[src/rtl/program_loader.sv]
// ---------------------------------------------------------------------------
// program_loader
//
// Streams a program image into a word-addressed RAM. Bytes arrive on a
// valid/ready byte stream, are packed big-endian into 32-bit words, and each
// completed word is written to the RAM in a single Enable cycle at
// consecutive addresses starting from BASE_ADDR (wrapping at 16'hFFFF).
//
// Optional feature macro: LOADER_CHECKSUM_EN
//   When defined, a running XOR of every written word is kept. After the
//   last word the loader accepts a 4-byte big-endian trailer and flags
//   `error` if it differs from the running XOR. When undefined, the
//   checksum state and logic are absent and `error` is tied low.
//
// Ports
//   Clk         system clock, all state changes on the rising edge
//   Reset       asynchronous active-high reset
//   start       begin a load (only looked at while idle)
//   length      number of 32-bit words, captured with an accepted start
//   byte_in     program byte stream data
//   byte_valid  byte_in carries a valid byte
//   byte_ready  loader takes byte_in this cycle
//   Enable      RAM enable, high only in the write cycle
//   RW          RAM direction, 1 = read, 0 = write
//   Address     RAM word address
//   In          RAM write data
//   busy        load in progress
//   done        one-cycle pulse when the load completes
//   error       checksum mismatch, held until the next accepted start
// ---------------------------------------------------------------------------
module program_loader #(
    parameter logic [15:0] BASE_ADDR = 16'h0000
) (
    input  logic        Clk,
    input  logic        Reset,
    input  logic        start,
    input  logic [15:0] length,
    input  logic [7:0]  byte_in,
    input  logic        byte_valid,
    output logic        byte_ready,
    output logic        Enable,
    output logic        RW,
    output logic [15:0] Address,
    output logic [31:0] In,
    output logic        busy,
    output logic        done,
    output logic        error
);

`ifdef LOADER_CHECKSUM_EN
    typedef enum logic [2:0] {S_IDLE, S_COLLECT, S_WRITE, S_CSUM, S_DONE} state_t;
    // State entered once all data words have been written.
    localparam state_t S_TAIL = S_CSUM;
`else
    typedef enum logic [2:0] {S_IDLE, S_COLLECT, S_WRITE, S_DONE} state_t;
    localparam state_t S_TAIL = S_DONE;
`endif

    state_t      state_q, state_d;
    logic [15:0] len_q, len_d;
    logic [15:0] addr_q, addr_d;
    logic [31:0] data_q, data_d;
    logic [1:0]  byte_cnt_q, byte_cnt_d;
    logic [15:0] word_cnt_q, word_cnt_d;
    logic [15:0] word_cnt_inc;
    logic        accept;
`ifdef LOADER_CHECKSUM_EN
    logic [31:0] csum_q, csum_d;
    logic        error_q, error_d;
`endif

    assign accept       = byte_valid & byte_ready;
    // word_cnt_q never exceeds length-1 while writing, so this cannot overflow.
    assign word_cnt_inc = word_cnt_q + 16'd1;

    always_comb begin
        state_d    = state_q;
        len_d      = len_q;
        addr_d     = addr_q;
        data_d     = data_q;
        byte_cnt_d = byte_cnt_q;
        word_cnt_d = word_cnt_q;
`ifdef LOADER_CHECKSUM_EN
        csum_d     = csum_q;
        error_d    = error_q;
`endif
        byte_ready = 1'b0;
        Enable     = 1'b0;
        RW         = 1'b1;
        done       = 1'b0;

        case (state_q)
            S_IDLE: begin
                if (start) begin
                    len_d      = length;
                    addr_d     = BASE_ADDR;
                    byte_cnt_d = 2'd0;
                    word_cnt_d = 16'd0;
`ifdef LOADER_CHECKSUM_EN
                    csum_d     = 32'd0;
                    error_d    = 1'b0;
`endif
                    state_d    = (length == 16'd0) ? S_TAIL : S_COLLECT;
                end
            end
            S_COLLECT: begin
                byte_ready = 1'b1;
                if (accept) begin
                    // Shift left so the first byte ends up in [31:24].
                    data_d     = {data_q[23:0], byte_in};
                    byte_cnt_d = byte_cnt_q + 2'd1;
                    if (byte_cnt_q == 2'd3) begin
                        state_d = S_WRITE;
                    end
                end
            end
            S_WRITE: begin
                Enable     = 1'b1;
                RW         = 1'b0;
                addr_d     = addr_q + 16'd1;
                word_cnt_d = word_cnt_inc;
`ifdef LOADER_CHECKSUM_EN
                csum_d     = csum_q ^ data_q;
`endif
                state_d    = (word_cnt_inc < len_q) ? S_COLLECT : S_TAIL;
            end
`ifdef LOADER_CHECKSUM_EN
            S_CSUM: begin
                byte_ready = 1'b1;
                // The trailer reuses the word shift register; In is only
                // meaningful to the RAM while Enable is high.
                if (accept) begin
                    data_d     = {data_q[23:0], byte_in};
                    byte_cnt_d = byte_cnt_q + 2'd1;
                    if (byte_cnt_q == 2'd3) begin
                        error_d = ({data_q[23:0], byte_in} != csum_q);
                        state_d = S_DONE;
                    end
                end
            end
`endif
            S_DONE: begin
                done    = 1'b1;
                state_d = S_IDLE;
            end
            default: begin
                state_d = S_IDLE;
            end
        endcase
    end

    always_ff @(posedge Clk or posedge Reset) begin
        if (Reset) begin
            state_q    <= S_IDLE;
            len_q      <= 16'd0;
            addr_q     <= BASE_ADDR;
            data_q     <= 32'd0;
            byte_cnt_q <= 2'd0;
            word_cnt_q <= 16'd0;
`ifdef LOADER_CHECKSUM_EN
            csum_q     <= 32'd0;
            error_q    <= 1'b0;
`endif
        end else begin
            state_q    <= state_d;
            len_q      <= len_d;
            addr_q     <= addr_d;
            data_q     <= data_d;
            byte_cnt_q <= byte_cnt_d;
            word_cnt_q <= word_cnt_d;
`ifdef LOADER_CHECKSUM_EN
            csum_q     <= csum_d;
            error_q    <= error_d;
`endif
        end
    end

    assign Address = addr_q;
    assign In      = data_q;
    assign busy    = (state_q != S_IDLE);
`ifdef LOADER_CHECKSUM_EN
    assign error   = error_q;
`else
    assign error   = 1'b0;
`endif

endmodule
[config.mk]
export PLATFORM = ihp-sg13g2
export DESIGN_NAME = program_loader
export DESIGN_NICKNAME = d
export VERILOG_FILES = /design/src/rtl/program_loader.sv
export SDC_FILE = /design/constraint.sdc
export NUM_CORES = 1
export LEC_CHECK = 0
export BUFFER_PORTS_ARGS = -buffer_cell sg13g2_buf_2
export CORE_MARGIN = 20
export CORE_UTILIZATION = 50
export CTS_BUF_LIST = sg13g2_buf_8
export DETAILED_ROUTE_END_ITERATION = 10
export GPL_ROUTABILITY_DRIVEN = 0
export MAX_ROUTING_LAYER = Metal4
export PLACE_DENSITY = 0.79
export SETUP_SLACK_MARGIN = 0.4
export SKIP_LAST_GASP = 1
export SYNTH_ARGS = -nofsm -noshare
export SYNTH_HDL_FRONTEND = slang
export SYNTH_SLANG_ARGS = --single-unit
[constraint.sdc]
create_clock -name Clk -period 2.06 [get_ports Clk]
set_input_delay 0.103 -clock Clk [delete_from_list [all_inputs] [get_ports Clk]]
set_output_delay 0.103 -clock Clk [all_outputs]
set_load 0.03 [all_outputs]
==> results of run 1 <==
-- cells by family (layout without fill, tap and decap cells) --
group           after synthesis  in the layout  share of synthesized area
compound gates               98             98                     0.1196
xor+xnor                     10             10                    0.01746
buf+inv                      66            195                    0.06895
flops                        84             84                     0.4949
mux                          57             57                     0.1244
other cells                   1              1                  0.0008728
simple gates                156            156                     0.1739
-- timing repair --
action,CTS,global route
setup buffers,6,6
setup endpoints to repair,2,3
gates resized for setup,0,5
pin swaps,3,3
endpoints found under the hold margin,0,0
-- power by group through the flow --
stage               Sequential [W]  Combinational, W  Clock [W]
detailed placement         0.00324           0.00153          0
global placement           0.00321           0.00149          0
finish                     0.00322           0.00152    0.00106
global route               0.00328           0.00162    0.00114
CTS                        0.00322           0.00153    0.00107
floorplan                  0.00343          0.000796          0
-- final cells by class --
type                       instances  area [um^2]  share of cell area
clock inverter                    12        65.32            0.006835
timing repair buffer             137         1168              0.1223
sequential                        84         4119              0.4310
multi-input combinational        321         3636              0.3805
tie                                1        7.258           0.0007594
clock buffer                      17        401.0             0.04196
inverter                          29        159.7             0.01671
-- metrics by stage --
stage / utilization / hold slack [ns] / instances / power, W
after floorplan: - / 0.2157 / 472 / 0.004224
after global placement: 0.5587 / 0.2854 / 560 / 0.004699
after detailed placement: 0.5587 / 0.2984 / 560 / 0.004766
after CTS: 0.5916 / 0.04980 / 595 / 0.005819
after global routing: 0.5955 / 0.04409 / 601 / 0.006040
final: 0.5955 / 0.06678 / 601 / 0.005798
-- state kept, by name, summed over array words and instances, names as in the netlist --
signal,flops
state_q,2
In,32
word_cnt_q,16
len_q,16
byte_cnt_q,2
Address,16
-- cells in the final DEF (no fill, tap or decap), drive strengths merged --
cell / count
a21oi: 18
and2: 6
tielo: 1
or4: 1
and3: 1
xor2: 5
and4: 4
dfrbpq: 84
o21ai: 53
a21o: 13
or3: 1
buf: 154
nand3b: 5
a221oi: 9
nand4: 8
nor2: 23
nor4: 13
nor3: 12
nor2b: 6
inv: 41
nand2b: 13
nand2: 37
mux2: 57
nand3: 21
xnor2: 5
a22oi: 5
or2: 5
-- critical path: cells and delay by family (launching register included) --
family,cells,cell delay [ns]
buf+inv,1,0.18
simple gates,5,0.84
flops,1,0.26
compound gates,2,0.18
-- layer usage --
metal,GRT usage,up-vias,wire length (um)
Metal5,-,-,0
Metal4,0.0003213,0,731
Metal3,0.1235,152,7578
Metal2,0.1929,1828,8087
Metal1,-,1962,-
-- worst max path at each step --
stage / end / slack, ns / cells after the start
4_1_cts: state_q[1] / 0.46 / 8
6_report: state_q[1] / 0.48 / 8
2_1_floorplan: state_q[1] / 0.56 / 10
3_3_place_gp: state_q[1] / 0.38 / 8
3_5_place_dp: state_q[1] / 0.27 / 7
5_1_grt: state_q[1] / 0.39 / 8
==> key figures, run 1 <==
Outcome
  – Outcome: finished with violations
  – Failing checks: max-fanout violations

Min path
  – Hold WC Path Type: input port to flip-flop
  – Worst Hold Depth: 2
  – Worst Hold Launch: byte_in[3]
  – Hold path endpoint: In[3]

Power
  – Sequential power share: 0.555
  – Static Leakage: 467.6 nW
  – Clk network pwr share: 0.182
  – Int Power: 0.004238 W
  – Net switching power: 0.001560 W
  – Gate power share: 0.262
  – Worst vdd rail ir drop: 7679 uV
  – Power Density: 606.8 nW/um^2
  – Switch share: 0.2691

STA
  – Fin. max-slew vios: 0
  – Relative slew slack: 0.8411
  – Post-layout min period: 1.580 ns
  – Fin. Hold Viols: 0
  – Fmax: 632.9 MHz
  – Final WS setup: 0.4799 ns
  – RSZ-0062 raised after global routing: no
  – Pins over their fanout limit: 1
  – Setup tns final: 0 ns
  – Final period util: 0.7670
  – Skew final: 0.003505 ns
  – Worst-margin pin slew: 0.3984 ns
  – Final Setup Violations: 0

Critical path
  – CP Data Arrival Time: 1.69 ns
  – Reg-to-Reg Start: word_cnt_q[9]
  – R2R Setup Slk: 0.48 ns
  – Worst setup SP type: flip-flop
  – Crit-path cells: buf_1 > nand3_1 > nor4_2 > and2_1 > a21oi_1 > nor4_1 > o21ai_1 > nand4_1
  – CP max stage delay: 0.26 ns
  – Crit path kind: flip-flop to flip-flop
  – Crit. End Element: flip-flop
  – R2R Path End: state_q[1]
  – Max FO, Critical Path: 7
  – Reg2Reg Depth: 8
  – Worst Setup SP: word_cnt_q[9]
  – Slowest-stage cell, CP: dfrbpq_1
  – Worst Path Required: 2.17 ns

Final layout
  – Ant diodes: 0
  – Area Growth Syn to Fin: 14.92%
  – Layout cell share with drive strength beyond 1: 0.1947
  – Post-Layout Inst Area: 9556 um^2
  – Layout fillers: 812
  – Final net count: 619

Die
  – Core area: 16,050 um^2
  – Ports: 82
  – Horiz. Die Dim: 169.0 um
  – Tap Count: 0
  – Die Height: 169.0 um
  – # rows: 33
  – Starting Density: 0.5182
  – Die ar.: 28,550 um^2

Synthesis
  – Mapped cell area: 8315 um^2
  – Commonest cells post-synth: dfrbpq_1, mux2_1, o21ai_1
  – Mapped Avg Cell Area: 17.62 um^2
  – Synth area leaders: dfrbpq_1, mux2_1, o21ai_1
  – Seq/Total Area, Yosys: 0.4949
  – Top_reg_cell synth: dfrbpq_1
  – Syn nets: 500
  – Synth area leader: dfrbpq_1
  – Most common cell in the netlist: dfrbpq_1
  – Cells after synthesis: 472
  – Seq cells post-synth: 84
  – Share of the synthesized area in the top cell type: 0.4949
  – Ys Warns: 1
  – Unique cell type count in the Yosys netlist: 35

Route
  – Final wirelength: 16,400 um
  – Antenna viol nets, final: 0
  – DRT iter0 DRCs: 290
  – Via Count: 3,942
  – Wire per inst: 27.28 um
  – DRC viols: 0
  – TritonRoute pass-1 iters: 5
  – Via-to-Cell Ratio: 6.559

CTS
  – Num Clock Sinks: 84
  – CTS tree: built
  – CTS Buffer Depth: 2
  – Clock transition at path regs: 0.03 ns
  – Hold-fix buffers, CTS: 0
  – CTS buffer count: 17
  – Worst-skew pair later-pin latency: 0.23 ns
  – Clk root buf: buf_8
  – H-tree Lvls: 4

Global route
  – Global-route wire length before repair: 25,300 um
  – Largest net degree at the start of global routing: 17
  – Vias in the first global route: 3,842
  – Total track usage: 0.1073
  – Total grt overflow: 0
  – Initial antenna violation count: 0

Placed design
  – # port buffers: 80
  – Worst slack, placed: 0.2743 ns
  – DP Area: 8965 um^2
  – Detailed placement HPWL: 12,680 um

Job
  – Max_cap viols: 0
Power figures use the tool's default switching activity.
==> run 2, diff against run 1 <==
ABC_AREA = 1   (was not set)
PLACE_DENSITY = 0.84   (was 0.79)
clock period = 1.3 ns   (was 2.06 ns; I/O delays follow)
==> run 2 against run 1 <==
  * The run ends with max-fanout violations, negative setup slack unresolved
  * Global-route usage increased by 3.2 points
  * Die area decreased by 11%
  * Synthesized cell count decreased by 11%
  * Final cell count increased by 20%
  * Non-clock buffer count increased by 142
  * Clock skew increased by 0.0053 ns
  * Combinational power increased to 3.9 times the previous value
  * Area after synthesis decreased by 15%
  * Setup slack got worse by 1.1 ns
  * Total power increased by 130%
  * Maximum frequency decreased by 16%
  * Sequential share of layout area decreased by 6.3 points
==> key figures, run 2 <==
Power
  – Static Leakage: 272.3 nW (was 467.6 nW)
  – Int Power: 0.009065 W (was 0.004238 W)
  – Worst vdd rail ir drop: 18,990 uV (was 7679 uV)
  – Clk network pwr share: 0.129 (was 0.182)
  – Power Density: 1195 nW/um^2 (was 606.8 nW/um^2)
  – Net switching power: 0.004335 W (was 0.001560 W)
  – Gate power share: 0.444 (was 0.262)
  – Sequential power share: 0.427 (was 0.555)
  – Switch share: 0.3235 (was 0.2691)
  – Tot Pwr: 0.01340 W (was 0.005798 W)

Route
  – Wire per inst: 30.11 um (was 27.28 um)
  – TritonRoute pass-1 iters: 4 (was 5)
  – DRT iter0 DRCs: 445 (was 290)
  – DRC viols: 0 (unchanged)
  – Via-to-Cell Ratio: 6.261 (was 6.559)
  – Via Count: 4,508 (was 3,942)
  – Antenna viol nets, final: 0 (unchanged)
  – Final wirelength: 21,680 um (was 16,400 um)

Final layout
  – Most common cell after layout, fill and taps aside: buf_1 (was buf_2)
  – Final net count: 735 (was 619)
  – Max reg flops: 32 (unchanged)
  – Finished Layout Cells: 720 (was 601)
  – Layout cell share with drive strength beyond 1: 0.3597 (was 0.1947)
  – Ant diodes: 0 (unchanged)
  – Area Growth Syn to Fin: 57.85% (was 14.92%)
  – Most frequent cells in the layout: buf_1, buf_2, dfrbpq_1 (was buf_2, dfrbpq_1, mux2_1)

STA
  – Worst-margin pin slew: 0.2576 ns (was 0.3984 ns)
  – Fin. max-slew vios: 0 (unchanged)
  – Final period util: 1.449 (was 0.7670)
  – Relative slew slack: 0.8973 (was 0.8411)
  – Final WS setup: -0.5832 ns (was 0.4799 ns)
  – Hold Slack: 0.008526 ns (was 0.06678 ns)
  – Post-layout min period: 1.883 ns (was 1.580 ns)
  – Fmax: 531.0 MHz (was 632.9 MHz)
  – Pins over their fanout limit: 1 (unchanged)
  – RSZ-0062 raised after global routing: yes (was no)
  – Fin. Hold Viols: 0 (unchanged)
  – Final Setup Violations: 51 (was 0)
  – Skew final: 0.008755 ns (was 0.003505 ns)
  – Setup tns final: -7.926 ns (was 0 ns)

Die
  – Starting Density: 0.5265 (was 0.5182)
  – Tap Count: 0 (unchanged)
  – Die ar.: 25,350 um^2 (was 28,550 um^2)
  – Core area: 13,500 um^2 (was 16,050 um^2)
  – Die Height: 159.2 um (was 169.0 um)
  – Ports: 82 (unchanged)
  – # rows: 30 (was 33)
  – Horiz. Die Dim: 159.2 um (was 169.0 um)

Critical path
  – R2R Path End: state_q[1] (unchanged)
  – Crit path kind: flip-flop to flip-flop (unchanged)
  – Slowest-stage cell, CP: xnor2_1 (was dfrbpq_1)
  – CP max stage delay: 0.20 ns (was 0.26 ns)
  – CP Data Arrival Time: 1.99 ns (was 1.69 ns)
  – Crit-path cells: nand2_2 > nor2_2 > nand4_1 > nor2_2 > buf_1 > buf_2 > xnor2_1 > nor2_1 > a21oi_1 > nand2_1 > nand2_1 > nand2_1 > nand2_1 > nand2_1 > nand2_1 > nand2_2 > nand2_2 > nand2_2 > a21oi_2 (was buf_1 > nand3_1 > nor4_2 > and2_1 > a21oi_1 > nor4_1 > o21ai_1 > nand4_1)
  – Max FO, Critical Path: 3 (was 7)
  – Reg-to-Reg Start: word_cnt_q[1] (was word_cnt_q[9])
  – Crit. End Element: flip-flop (unchanged)
  – R2R Setup Slk: -0.58 ns (was 0.48 ns)
  – Reg2Reg Depth: 19 (was 8)
  – CP most frequent cell: nand2_1
  – Worst Path Required: 1.40 ns (was 2.17 ns)
  – Worst setup SP type: flip-flop (unchanged)

Synthesis
  – XOR/XNOR share of the synthesized area: 0.01838 (was 0.01746)
  – Synth area leaders: dfrbpq_1, nand2_1, o21ai_1 (was dfrbpq_1, mux2_1, o21ai_1)
  – Mux contribution to synthesized area: 0.05872 (was 0.1244)
  – Main combinational cell family by area after synthesis: simple AND/OR/NAND/NOR gates (unchanged)
  – Ys Warns: 1 (unchanged)
  – Simple-gate share of the synthesized area: 0.1693 (was 0.1739)
  – Commonest cells post-synth: dfrbpq_1, nand2_1, inv_1 (was dfrbpq_1, mux2_1, o21ai_1)
  – Cells after synthesis: 422 (was 472)
  – Share of the synthesized area in the top cell type: 0.5790 (was 0.4949)
  – Seq/Total Area, Yosys: 0.5790 (was 0.4949)
  – Most common cell in the netlist: dfrbpq_1 (unchanged)
  – Seq cells post-synth: 84 (unchanged)
  – Mapped Avg Cell Area: 16.84 um^2 (was 17.62 um^2)
  – Synth area leader: dfrbpq_1 (unchanged)
  – Compound-cell area share of the yosys netlist: 0.1131 (was 0.1196)
  – Top_reg_cell synth: dfrbpq_1 (unchanged)
  – Unique cell type count in the Yosys netlist: 25 (was 35)
  – Mapped cell area: 7107 um^2 (was 8315 um^2)
  – Syn nets: 450 (was 500)

Min path
  – Hold WC Path Type: input port to flip-flop (unchanged)
  – Worst Hold Launch: length[4] (was byte_in[3])
  – Worst Hold Depth: 3 (was 2)
  – Hold path endpoint: len_q[4] (was In[3])

CTS
  – CTS buffer count: 17 (unchanged)
  – CTS tree: built (unchanged)
  – Worst-skew pair later-pin latency: 0.23 ns (about the same)
  – Num Clock Sinks: 84 (unchanged)
  – Clk root buf: buf_8 (unchanged)
  – CTS Buffer Depth: 2 (unchanged)
  – H-tree Lvls: 4 (unchanged)
  – Clock transition at path regs: 0.03 ns (about the same)

Global route
  – Initial antenna violation count: 0 (unchanged)
  – Total grt overflow: 0 (unchanged)
  – Largest net degree at the start of global routing: 17 (unchanged)
  – Total track usage: 0.1388 (was 0.1073)
  – Global-route wire length before repair: 28,960 um (was 25,300 um)
  – Vias in the first global route: 4,163 (was 3,842)

Placed design
  – Detailed placement HPWL: 11,510 um (was 12,680 um)
  – Placed Cells: 589 (was 560)
  – # port buffers: 80 (unchanged)

Outcome
  – Outcome: finished with violations (unchanged)
  – Failing checks: max-fanout violations, negative setup slack (was max-fanout violations)

Job
  – Max_cap viols: 0 (unchanged)
[run 2: changes by cell type in the layout (fill, tap and decap cells not counted), sizes merged, moves of 9 or more]
| cell | change |
|---|---|
| a21o | -13 |
| nand2 | +42 |
| a21oi | +9 |
| nand2b | -9 |
| buf | +137 |
| nor2 | +15 |
| nor4 | -9 |
| nand3 | -9 |
| inv | +32 |
| mux2 | -34 |
[run 2: stage by stage]
| stage | utilization | setup WS (ns) | instance area (um^2) |
|---|---|---|---|
| 6_report | 0.8310 | -0.5832 | 11220 |
| 5_1_grt | 0.8310 | -0.7153 | 11220 |
| 4_1_cts | 0.7940 | -0.3980 | 10720 |
| 3_5_place_dp | 0.6353 | -0.4002 | 8577 |
| 3_3_place_gp | 0.6353 | -0.2680 | 8577 |
| 2_1_floorplan | - | -0.3979 | 7151 |
[run 2: cells by family after synthesis]
kind of cell	count (synthesis)
compound gates	84
xor+xnor	9
buf+inv	71
flops	84
mux	23
other cells	1
simple gates	150
[run 2: what timing repair did]
| item | in CTS | in global routing |
|---|---|---|
| resized for setup | 141 | 52 |
| endpoints found under the hold margin | 4 | 1 |
| setup endpoints to repair | 87 | 89 |
| hold buffers | 4 | 1 |
| pin swaps | 34 | 22 |
| cloned | 0 | 0 |
| setup buffers | 79 | 15 |
[run 2: per-layer routing]
metal   global-route usage  share of wire  wire length (um)
Metal5                   -              0                 0
Metal4             0.01851           0.12              2500
Metal3              0.1169           0.32              7044
Metal2              0.2878           0.56             12140
[run 2: layout make-up]
type / instances / area [um^2]
flip-flops and latches: 84 / 4130
tie cells: 1 / 7.258
clock inverters: 15 / 81.65
fillers: 428 / 2281
repair buffers: 279 / 3393
inverters: 58 / 355.6
multi-input cells: 266 / 2850
clock buffers: 17 / 401.0
[run 2: how the worst max path moves through the flow]
| stage | to | from | slack [ns] |
|---|---|---|---|
| finish | state_q[1] | word_cnt_q[1] | -0.58 |
| global route | state_q[1] | word_cnt_q[2] | -0.72 |
| CTS | state_q[1] | word_cnt_q[2] | -0.40 |
| detailed placement | state_q[1] | word_cnt_q[1] | -0.40 |
| global placement | state_q[1] | word_cnt_q[2] | -0.27 |
| floorplan | state_q[1] | word_cnt_q[1] | -0.40 |
[run 2: worst max-delay path, delay by kind of cell (launching register included)]
kind / cells / cell delay (ns)
AND/OR/NAND/NOR: 14 / 1.04
XOR/XNOR: 1 / 0.20
flip-flops: 1 / 0.19
buffers and inverters: 2 / 0.18
AO/OA/AOI/OAI: 2 / 0.14
[run 2: power by group through the flow]
stage               Combinational, W  Clock, W  Sequential (W)
floorplan                    0.00165         0         0.00610
global placement             0.00353         0         0.00559
detailed placement           0.00365         0         0.00565
CTS                          0.00512   0.00170         0.00565
global route                 0.00629   0.00182         0.00580
finish                       0.00595   0.00172         0.00572
